$ cat config.mk
export PLATFORM = ihp-sg13g2
export DESIGN_NAME = step_dir_decoder_flat
export DESIGN_NICKNAME = d
export VERILOG_FILES = /design/src/rtl/stepper_pkg.sv /design/src/rtl/step_dir_decoder_if.sv /design/src/rtl/sync_ff.sv /design/src/rtl/step_dir_decoder.sv /design/src/flat_wrapper.sv
export SDC_FILE = /design/constraint.sdc
export NUM_CORES = 1
export LEC_CHECK = 0
export BUFFER_PORTS_ARGS = -buffer_cell sg13g2_buf_1
export CORE_MARGIN = 20
export CORE_UTILIZATION = 50
export DETAILED_ROUTE_END_ITERATION = 7
export PLACE_DENSITY = 0.71
export RECOVER_POWER = 25
export SLEW_MARGIN = 20
export SYNTH_ARGS = -nofsm -noshare
export SYNTH_HDL_FRONTEND = slang
export SYNTH_SLANG_ARGS = --single-unit
$ cat constraint.sdc
create_clock -name clk -period 4.2 [get_ports clk]
set_clock_uncertainty 0.2 [all_clocks]
set_input_delay 0 -clock clk [delete_from_list [all_inputs] [get_ports clk]]
set_output_delay 0 -clock clk [all_outputs]
set_load 0.03 [all_outputs]
$ cat src/rtl/stepper_pkg.sv
// Shared stepper definitions, used by both the step/dir generator and this receiver.
//   step_rx_state_t : receiver pulse-qualifier states
//   POS_W_DFLT      : default signed position width
//   PER_W_DFLT      : default unsigned step-period width
package stepper_pkg;

  typedef enum logic [1:0] {
    LOW  = 2'd0,
    QUAL = 2'd1,
    HIGH = 2'd2
  } step_rx_state_t;

  localparam int POS_W_DFLT = 32;
  localparam int PER_W_DFLT = 24;

endpackage

$ cat src/rtl/step_dir_decoder_if.sv
// Host-side bundle of the step/dir receiver.
//   master : drives the raw step/dir lines and the clear strobes, reads the readback
//   slave  : the decoder itself
//   step_in, dir_in       raw asynchronous lines
//   clear_pos, clear_err  synchronous strobes
//   position, step_evt, step_period, moving, dir_err, glitch_err  readback
interface step_dir_decoder_if
  import stepper_pkg::*;
#(
  parameter int POS_W = POS_W_DFLT,
  parameter int PER_W = PER_W_DFLT
) ();

  logic                    step_in;
  logic                    dir_in;
  logic                    clear_pos;
  logic                    clear_err;
  logic signed [POS_W-1:0] position;
  logic                    step_evt;
  logic        [PER_W-1:0] step_period;
  logic                    moving;
  logic                    dir_err;
  logic                    glitch_err;

  modport master (
    output step_in, dir_in, clear_pos, clear_err,
    input  position, step_evt, step_period, moving, dir_err, glitch_err
  );

  modport slave (
    input  step_in, dir_in, clear_pos, clear_err,
    output position, step_evt, step_period, moving, dir_err, glitch_err
  );

endinterface

$ cat src/rtl/sync_ff.sv
// N-stage flop synchroniser for one asynchronous input, cleared to 0 on reset.
//   clk   : system clock
//   reset : asynchronous, active-high
//   d_i   : asynchronous input
//   q_o   : synchronised output, N cycles behind d_i
module sync_ff #(
  parameter int N = 2
) (
  input  logic clk,
  input  logic reset,
  input  logic d_i,
  output logic q_o
);

  logic [N-1:0] sync_q;

  always_ff @(posedge clk or posedge reset) begin
    if (reset) begin
      sync_q <= '0;
    end else begin
      sync_q <= {sync_q[N-2:0], d_i};
    end
  end

  assign q_o = sync_q[N-1];

endmodule

$ cat src/rtl/step_dir_decoder.sv
// Receiving end of the step/dir motor interface. Synchronises the raw lines, rejects
// short step glitches, accumulates signed position, measures the step period and flags
// steps taken while dir was still settling.
//   clk   : system clock
//   reset : asynchronous, active-high
//   bus   : step_dir_decoder_if.slave (raw lines, clear strobes, readback)
//
// state | meaning
// LOW   | step_s low, waiting for a rising pulse
// QUAL  | step_s high, counting samples towards MIN_PULSE
// HIGH  | step accepted, waiting for step_s to fall
module step_dir_decoder
  import stepper_pkg::*;
#(
  parameter int SYNC_STAGES = 2,
  parameter int MIN_PULSE   = 2,
  parameter int DIR_SETUP   = 4,
  parameter int POS_W       = POS_W_DFLT,
  parameter int PER_W       = PER_W_DFLT,
  parameter int TIMEOUT     = 50000
) (
  input logic              clk,
  input logic              reset,
  step_dir_decoder_if.slave bus
);

  localparam logic [1:0] S_LOW  = LOW;
  localparam logic [1:0] S_QUAL = QUAL;
  localparam logic [1:0] S_HIGH = HIGH;

  localparam int HCNT_W = $clog2(MIN_PULSE + 1);
  localparam int DCNT_W = $clog2(DIR_SETUP + 1);

  localparam logic [HCNT_W-1:0] MIN_PULSE_C = HCNT_W'(MIN_PULSE);
  localparam logic [DCNT_W-1:0] DIR_SETUP_C = DCNT_W'(DIR_SETUP);
  localparam logic [PER_W-1:0]  PCNT_MAX    = {PER_W{1'b1}};
  localparam logic [PER_W-1:0]  TIMEOUT_M1  = PER_W'(TIMEOUT - 1);

  logic step_s;
  logic dir_s;

  logic [1:0]              state_q,   state_d;
  logic [HCNT_W-1:0]       hcnt_q,    hcnt_d;
  logic [DCNT_W-1:0]       dcnt_q,    dcnt_d;
  logic                    dir_prev_q;
  logic signed [POS_W-1:0] pos_q,     pos_d;
  logic [PER_W-1:0]        pcnt_q,    pcnt_d;
  logic [PER_W-1:0]        per_q,     per_d;
  logic                    moving_q,  moving_d;
  logic                    evt_q;
  logic                    dir_err_q, dir_err_d;
  logic                    gl_err_q,  gl_err_d;

  logic                    accept;
  logic                    glitch;
  logic                    dir_chg;
  logic                    dir_short;
  logic signed [POS_W-1:0] pos_base;
  logic [PER_W-1:0]        pcnt_inc;

  sync_ff #(.N(SYNC_STAGES)) u_sync_step (
    .clk   (clk),
    .reset (reset),
    .d_i   (bus.step_in),
    .q_o   (step_s)
  );

  sync_ff #(.N(SYNC_STAGES)) u_sync_dir (
    .clk   (clk),
    .reset (reset),
    .d_i   (bus.dir_in),
    .q_o   (dir_s)
  );

  always_comb begin
    state_d = state_q;
    hcnt_d  = hcnt_q;
    accept  = 1'b0;
    glitch  = 1'b0;
    case (state_q)
      S_LOW: begin
        if (step_s) begin
          if (MIN_PULSE <= 1) begin
            accept  = 1'b1;
            state_d = S_HIGH;
          end else begin
            hcnt_d  = HCNT_W'(1);
            state_d = S_QUAL;
          end
        end
      end
      S_QUAL: begin
        if (step_s) begin
          hcnt_d = hcnt_q + HCNT_W'(1);
          if (hcnt_d == MIN_PULSE_C) begin
            accept  = 1'b1;
            state_d = S_HIGH;
          end
        end else begin
          glitch  = 1'b1;
          state_d = S_LOW;
        end
      end
      S_HIGH: begin
        if (!step_s) begin
          state_d = S_LOW;
        end
      end
      default: state_d = S_LOW;
    endcase
  end

  // A dir edge seen in the accept cycle itself counts as zero stability.
  always_comb begin
    dir_chg   = (dir_s != dir_prev_q);
    dir_short = dir_chg || (dcnt_q < DIR_SETUP_C);
    if (dir_chg) begin
      dcnt_d = '0;
    end else if (dcnt_q == DIR_SETUP_C) begin
      dcnt_d = dcnt_q;
    end else begin
      dcnt_d = dcnt_q + DCNT_W'(1);
    end
  end

  // Homing clear is applied before the step so a coincident step counts from zero.
  always_comb begin
    pos_base = bus.clear_pos ? '0 : pos_q;
    pos_d    = pos_base;
    if (accept) begin
      pos_d = dir_s ? (pos_base + POS_W'(1)) : (pos_base - POS_W'(1));
    end
  end

  always_comb begin
    pcnt_inc = (pcnt_q == PCNT_MAX) ? pcnt_q : (pcnt_q + PER_W'(1));
    pcnt_d   = accept ? '0 : pcnt_inc;
    per_d    = (accept && moving_q) ? pcnt_inc : per_q;
    if (accept) begin
      moving_d = 1'b1;
    end else if (pcnt_q >= TIMEOUT_M1) begin
      moving_d = 1'b0;
    end else begin
      moving_d = moving_q;
    end
    // A new error in the same cycle as clear_err keeps the flag set.
    dir_err_d = (accept && dir_short) || (dir_err_q && !bus.clear_err);
    gl_err_d  = glitch || (gl_err_q && !bus.clear_err);
  end

  always_ff @(posedge clk or posedge reset) begin
    if (reset) begin
      state_q    <= S_LOW;
      hcnt_q     <= '0;
      dcnt_q     <= '0;
      dir_prev_q <= 1'b0;
      pos_q      <= '0;
      pcnt_q     <= '0;
      per_q      <= '0;
      moving_q   <= 1'b0;
      evt_q      <= 1'b0;
      dir_err_q  <= 1'b0;
      gl_err_q   <= 1'b0;
    end else begin
      state_q    <= state_d;
      hcnt_q     <= hcnt_d;
      dcnt_q     <= dcnt_d;
      dir_prev_q <= dir_s;
      pos_q      <= pos_d;
      pcnt_q     <= pcnt_d;
      per_q      <= per_d;
      moving_q   <= moving_d;
      evt_q      <= accept;
      dir_err_q  <= dir_err_d;
      gl_err_q   <= gl_err_d;
    end
  end

  assign bus.position    = pos_q;
  assign bus.step_evt    = evt_q;
  assign bus.step_period = per_q;
  assign bus.moving      = moving_q;
  assign bus.dir_err     = dir_err_q;
  assign bus.glitch_err  = gl_err_q;

endmodule

$ cat src/flat_wrapper.sv
// flat-port wrapper written by rule: the top's interface ports become plain ports
module step_dir_decoder_flat import stepper_pkg::*;
#(
  parameter int SYNC_STAGES = 2,
  parameter int MIN_PULSE   = 2,
  parameter int DIR_SETUP   = 4,
  parameter int POS_W       = POS_W_DFLT,
  parameter int PER_W       = PER_W_DFLT,
  parameter int TIMEOUT     = 50000
)
  (clk, reset, bus_step_in, bus_dir_in, bus_clear_pos, bus_clear_err, bus_position, bus_step_evt, bus_step_period, bus_moving, bus_dir_err, bus_glitch_err);
  step_dir_decoder_if #(.POS_W(POS_W), .PER_W(PER_W)) bus_i ();
  input logic clk;
  input logic reset;
  input wire logic [$bits(bus_i.step_in)-1:0] bus_step_in;
  input wire logic [$bits(bus_i.dir_in)-1:0] bus_dir_in;
  input wire logic [$bits(bus_i.clear_pos)-1:0] bus_clear_pos;
  input wire logic [$bits(bus_i.clear_err)-1:0] bus_clear_err;
  output wire logic [$bits(bus_i.position)-1:0] bus_position;
  output wire logic [$bits(bus_i.step_evt)-1:0] bus_step_evt;
  output wire logic [$bits(bus_i.step_period)-1:0] bus_step_period;
  output wire logic [$bits(bus_i.moving)-1:0] bus_moving;
  output wire logic [$bits(bus_i.dir_err)-1:0] bus_dir_err;
  output wire logic [$bits(bus_i.glitch_err)-1:0] bus_glitch_err;
  assign bus_i.step_in = bus_step_in;
  assign bus_i.dir_in = bus_dir_in;
  assign bus_i.clear_pos = bus_clear_pos;
  assign bus_i.clear_err = bus_clear_err;
  assign bus_position = bus_i.position;
  assign bus_step_evt = bus_i.step_evt;
  assign bus_step_period = bus_i.step_period;
  assign bus_moving = bus_i.moving;
  assign bus_dir_err = bus_i.dir_err;
  assign bus_glitch_err = bus_i.glitch_err;
  step_dir_decoder #(.SYNC_STAGES(SYNC_STAGES), .MIN_PULSE(MIN_PULSE), .DIR_SETUP(DIR_SETUP), .POS_W(POS_W), .PER_W(PER_W), .TIMEOUT(TIMEOUT)) u_core (.clk(clk), .reset(reset), .bus(bus_i));
endmodule
# Yosys cells after proc, flatten, opt, wreduce, memory -nomap -nowiden
# Index checks and enable logic that the tools add are counted.
totals:
  reg_bits: 96
  latch_bits: 0
  ram_bits: 0
  rom_bits: 0
  in_bits: 6
  out_inout_bits: 60
  word_cells: 65
  memories: 0
classes:
  addsub: 5
  multipliers: 0
  div: 0
  n_lt_le_gt_ge: 2
  eq_ne: 11
  n_shift: 0
  mux: 21
  bitwise: 0
  reduce_logical: 13
ops:
  columns: ["op", "count"]
  rows:
  - ["32-bit two-way mux", 3]
  - ["24-bit two-way mux", 2]
  - ["32-bit by 2-bit adder with 32-bit output, second input constant", 1]
  - ["32-bit by 2-bit subtractor with 32-bit output, second input constant", 1]
  - ["24-bit by 1-bit adder with 24-bit output, second input constant", 1]
  - ["24-bit == test, second input constant", 1]
  - ["24-bit by 16-bit greater-or-equal comparator with 1-bit output, second input constant", 1]
  - ["2-bit two-way mux", 5]
  - ["1-bit two-way mux", 7]
  - ["3-bit two-way mux", 2]
  - ["2-bit inequality test, second input constant", 3]
  - ["2-bit case mux with 3 select lines", 1]
  - ["3-bit AND reduction", 2]
  - ["2-bit == test, second input constant", 2]
  - ["1-bit logical AND", 4]
  - ["2-bit case mux with 2 select lines", 1]
  - ["2-bit nonzero test", 2]
  - ["3-bit by 1-bit adder with 3-bit output, second input constant", 1]
  - ["3-bit == test, second input constant", 1]
  - ["1-bit logical OR", 3]
  - ["3-bit less-than comparator, second input constant", 1]
  - ["3-bit by 2-bit inequality test with 1-bit output, second input constant", 1]
  - ["2-bit by 1-bit adder with 2-bit output, second input constant", 1]
  - ["2-bit by 1-bit == test with 1-bit output, second input constant", 1]
  - ["4 further kinds", 4]

# Longest topological paths before layout
depth:
  word_depth: 7
  mapped_depth: 12
  ltp_nobuf: 8

# By module
# Synthesis repeated with hierarchy kept, for this count alone.
hier_totals:
  hier_cells: 719
  hier_area_um2: 10994.5
by_module_without_submodules:
  columns: ["module", "instances", "cells_each", "area_per_inst_um2", "seq_area_each_um2"]
  rows:
  - ["step_dir_decoder", 1, 713, 10784.0, 4507.0]
  - ["sync_ff", 2, 3, 105.2, 98.0]

# Least setup slack after synthesis
# No wires, ideal clock.
synth_path:
  path_kind: "reg-to-reg"
  from: "register u_core.pcnt_q[0]"
  to: "register u_core.per_q[22], in the netlist u_core.bus.step_period[22]"
  setup_ns: 0.122
  arrival_time_ns: 1.584
  t_required_ns: 3.878
  setup_slack_ns: 2.294
  stages_incl_launch_ff: 12
  path_buffers: 3
  period_less_slack_ns: 1.906
  path_cell_list: "dfrbpq_1 and3_1 buf_8 nand4_1 buf_4 or4_1 nor3_2 nand3_1 buf_4 nor2_1 mux2_1 mux2_1"
synth_between:
  elab_chain_len: 2
  elab_cells_between_ends: 3
  cone_classes: "add/sub: 1; eq/ne: 1; mux: 1"
synth_lines:
  columns: ["item", "line", "text"]
  rows:
  - ["from (decl)", "step_dir_decoder.sv:47", "logic [PER_W-1:0] pcnt_q, pcnt_d;"]
  - ["from (signal assigned)", "step_dir_decoder.sv:170", "pcnt_q <= pcnt_d;"]
  - ["24-bit by 1-bit adder with 24-bit output / 24-bit == test (equally long branches)", "step_dir_decoder.sv:136", "pcnt_inc = (pcnt_q == PCNT_MAX) ? pcnt_q : (pcnt_q + PER_W'(1));"]
  - ["24-bit two-way mux *", "step_dir_decoder.sv:136", null]
  - ["to (signal assigned)", "step_dir_decoder.sv:171", "per_q <= per_d;"]
  - ["to (decl)", "step_dir_decoder.sv:48", "logic [PER_W-1:0] per_q, per_d;"]
# Every way passes the cells marked *; elsewhere a longest branch is shown, timed or not.
# A chain may end at the register's enable or synchronous reset.

# Final worst setup path
layout_path:
  from: "register u_core.pcnt_q[0]"
  to: "register u_core.per_q[6], in the netlist u_core.bus.step_period[6]"
# Same word-level chain as after synthesis.

==> summary.md <==
| Metric | Value |
|---|---|
| Outcome | complete, but fails checks |
| Failing checks | negative hold slack, max-fanout violations |
| Worst-Margin Slew | 0.529 ns |
| CTS tree | done |
| Netlist area before placement | 10900 um^2 |
| Hold Path Class | reg -> reg |
| Layout fillers | 1174 |
| Fin Setup TNS | 0 ns |
| Fmax achieved | approximately 0.40 GHz |
| Worst rel slew slack | 0.789 |
| WL/cell | around 27 um |
| Synthesized area per cell | 14.9 um^2 |
| PD cells | 304 nW/um^2 |
| CP endpoint kind | flip-flop |
| HPWL after detailed placement | roughly 17000 um |
| First-pass GRT wire length | 36400 um |
| Clock buffer depth | 2 |
| Nets@finish | 849 |
| Post-synthesis cell type count | 34 |
| CTS Buf Count | 17 |
| Total I/O pin count | 66 |
| Register bit total from synthesis | 96 |
| Max VDD drop | 5.85 mV |
| Final Max Slew Viols | 0 |
| Fin util | 0.582 |
| Cell breakdown of the critical path | and3_1 > nand4_1 > or4_1 > nor3_2 > nand3_1 > nor2_2 > buf_1 > a21oi_1 > a21oi_1 |
| Die H | 188 um |
| Largest area contributor in the netlist | dfrbpq_1 |
| Max H-tree Level | 4 |
| Synth warn | 1 |
| Vias per cell | 6.70 |
| Worst reg2reg path depth | 9 |
| # DRC | 0 |
| Hold Slack | -0.00114 ns |
| Reg2Reg Setup Slack | approximately 1.7 ns |
| Top cells by area, synth | dfrbpq_1 43%, nor2_1 5.7%, o21ai_1 4.8% |
| Seq/Total Area, Yosys | 0.431 |
| Rows | 38 |
| Critical-path top delay cell | nand4_1 |
| CP dominant cell by count | a21oi_1 |
| Multi-input gate area | 5570 um^2 |
| CTS sink cnt | 96 |
| Max-fanout violation count | 1 |
| Area grow syn2layout | 12.9% |
| Minimum clock period | 2.49 ns |
| Initial Util | 0.515 |
| Hold Path Sink | u_core.u_sync_step.sync_q[1] |
| RSZ-0062 raised after global routing | false |
| Final estimated routing congestion in global placement | 0.514 |
| CP Launch Point | u_core.pcnt_q[0] |
| Arr. time, crit path | 2.46 ns |
| Hold Startpoint | u_core.u_sync_step.sync_q[0] |
| Antenna violations before repair | 0 |
| Iter 0 DRT Violations | 344 |
| Total power draw | between 0.003 and 0.004 W |
| Setup WS pre-CTS | approximately 1.7 ns |
| Worst r2r dst | u_core.bus.step_period[6] |
| Core ar. | 21200 um^2 |
| Chip width | 188 um |
| Worst Path Required | 4.17 ns |
| Clock transition at the registers of the reported paths | ~0.03 ns |
| Clock Tree Root | buf_8 |
| Die footprint | 35200 um^2 |
| Endpoints failing setup | 0 |
| Crit path launch type | flip-flop |
| Share of layout cells above drive strength 1 | 0.0523 |
| Syn Nets | 740 |
| Via count | 5637 |
| CP Class | reg -> reg |
| ANT cells | 0 |
| Fin. Hold Viols | 1 |
| Final Cycle Share | 0.592 |
| Tapcell Cnt | 0 |
| Hold path cells | 0 |
| Static Leak | 616 nW |
| Storage cell area | roughly 4700 um^2 |
| R2r startpoint | u_core.pcnt_q[0] |
| Setup Fix Bufs, Post-CTS | 0 |
| GRT Util Overall | 0.0865 |
| Post-route ant nets | 0 |
| Vias in the first global route | 5600 |
| PortBufs | 65 |
| Clock latency on the worst-skew pair | ~0.30 ns |
| Yosys top cell area share | 0.431 |
| Final WL | 22300 um |
| Largest net degree at the start of global routing | 17 |
| Mapped Cells | 734 |
| DR pass1 iterations | 4 |
| CP Max Fanout | 8 |
| Fin worst setup slack | 1.71 ns |
| Grt ovf | 0 |
| Crit-path max cell delay | 0.32 ns |
| Maxcap violations | 0 |
synth_stat cells:
cell and n:
nor3_2 2, nand2b_1 8, a21o_1 8, buf_8 2, a221oi_1 8, buf_1 50, a21oi_2 10, o21ai_1 58
and4_1 4, and2_1 27, buf_2 9, nand2_1 59, nor4_1 16, or4_1 7, and3_1 7, nor2b_1 33
inv_1 17, xor2_1 8, a22oi_1 17, or2_1 9, mux2_1 23, a21oi_1 44, nand3_1 33, nor2_2 13
nand3b_1 4, dfrbpq_1 96, nor4_2 1, nand4_1 19, nor3_1 22, nor2b_2 1, xnor2_1 26, nor2_1 86
buf_4 3, or3_1 4
sequential cells by signal, indices dropped and copies added (netlist names):
| name | count |
|---|---|
| u_core.dcnt_q | 3 |
| u_core.pcnt_q | 24 |
| u_core.u_sync_step.sync_q | 2 |
| u_core.state_q | 2 |
| u_core.hcnt_q | 2 |
| u_core.bus.step_evt | 1 |
| u_core.bus.glitch_err | 1 |
| u_core.bus.moving | 1 |
| u_core.bus.step_period | 24 |
| u_core.u_sync_dir.sync_q | 2 |
| u_core.bus.dir_err | 1 |
| u_core.bus.position | 32 |
| u_core.dir_prev_q | 1 |
layer usage:
layer / global-route usage / wire length [um] / up-vias
Metal5: 0 / 19 / -
Metal4: 0.00113 / 999 / 4
Metal3: 0.130 / 9510 / 199
Metal2: 0.226 / 11800 / 2607
Metal1: - / - / 2827
worst max-delay path by stage:
stage / end / slack (ns) / cells past startpoint
after CTS: u_core.pcnt_q[16] / 1.72 / 9
after detailed placement: u_core.bus.step_period[12] / 1.74 / 9
after floorplan: u_core.bus.dir_err / 2.14 / 1
after global placement: u_core.bus.step_period[6] / 1.82 / 9
after global routing: u_core.bus.step_period[5] / 1.46 / 9
final: u_core.bus.step_period[6] / 1.71 / 9
worst max-delay path, delay by kind of cell, from the launching register on:
kind / cells / cell delay (ns)
and+or+nand+nor: 6 / 1.47
DFF: 1 / 0.22
buffers and inverters: 1 / 0.27
AOI/OAI and AO/OA: 2 / 0.18
through the flow:
step | std cells | instance area (um^2)
3_5_place_dp | 816 | 11400
4_1_cts | 841 | 12300
6_report | 841 | 12300
5_1_grt | 841 | 12300
3_3_place_gp | 816 | 11400
2_1_floorplan | 734 | 10900
cell families after synthesis:
group                     Yosys count  synth area share
AOI/OAI and AO/OA                 145             0.135
and+or+nand+nor                   355             0.293
muxes                              23            0.0383
buffers and inverters              81            0.0576
DFF                                96             0.431
xor gates and xnor gates           34            0.0453
where the power goes:
part           internal (W)  switching [W]
Clock              0.000570       0.000267
Sequential          0.00158       0.000140
Combinational      0.000430       0.000755
Total               0.00258        0.00116
cell usage in the layout, fill, tap and decap left out, types with 16 or more instances in the layout:
master / n
a21oi_1: 44
a22oi_1: 17
and2_1: 27
buf_1: 146
buf_16: 16
dfrbpq_1: 96
inv_1: 17
mux2_1: 23
nand2_1: 59
nand3_1: 33
nand4_1: 19
nor2_1: 86
nor2b_1: 33
nor3_1: 22
nor4_1: 16
o21ai_1: 58
xnor2_1: 26
area by class of cell:
cell class | count | share of cell area
Sequential cell | 96 | 0.382
Clock buffer | 17 | 0.0609
Timing Repair Buffer | 154 | 0.0967
Multi-Input combinational cell | 557 | 0.453
Inverter | 17 | 0.00752
timing repair:
item / 4_1_cts / 5_1_grt
gates resized for setup: 0 / 0
setup endpoints to repair: 0 / 0
hold endpoints to repair: 19 / 0
hold buffers: 8 / 0
Note: power is estimated with default switching activity, not from simulation.
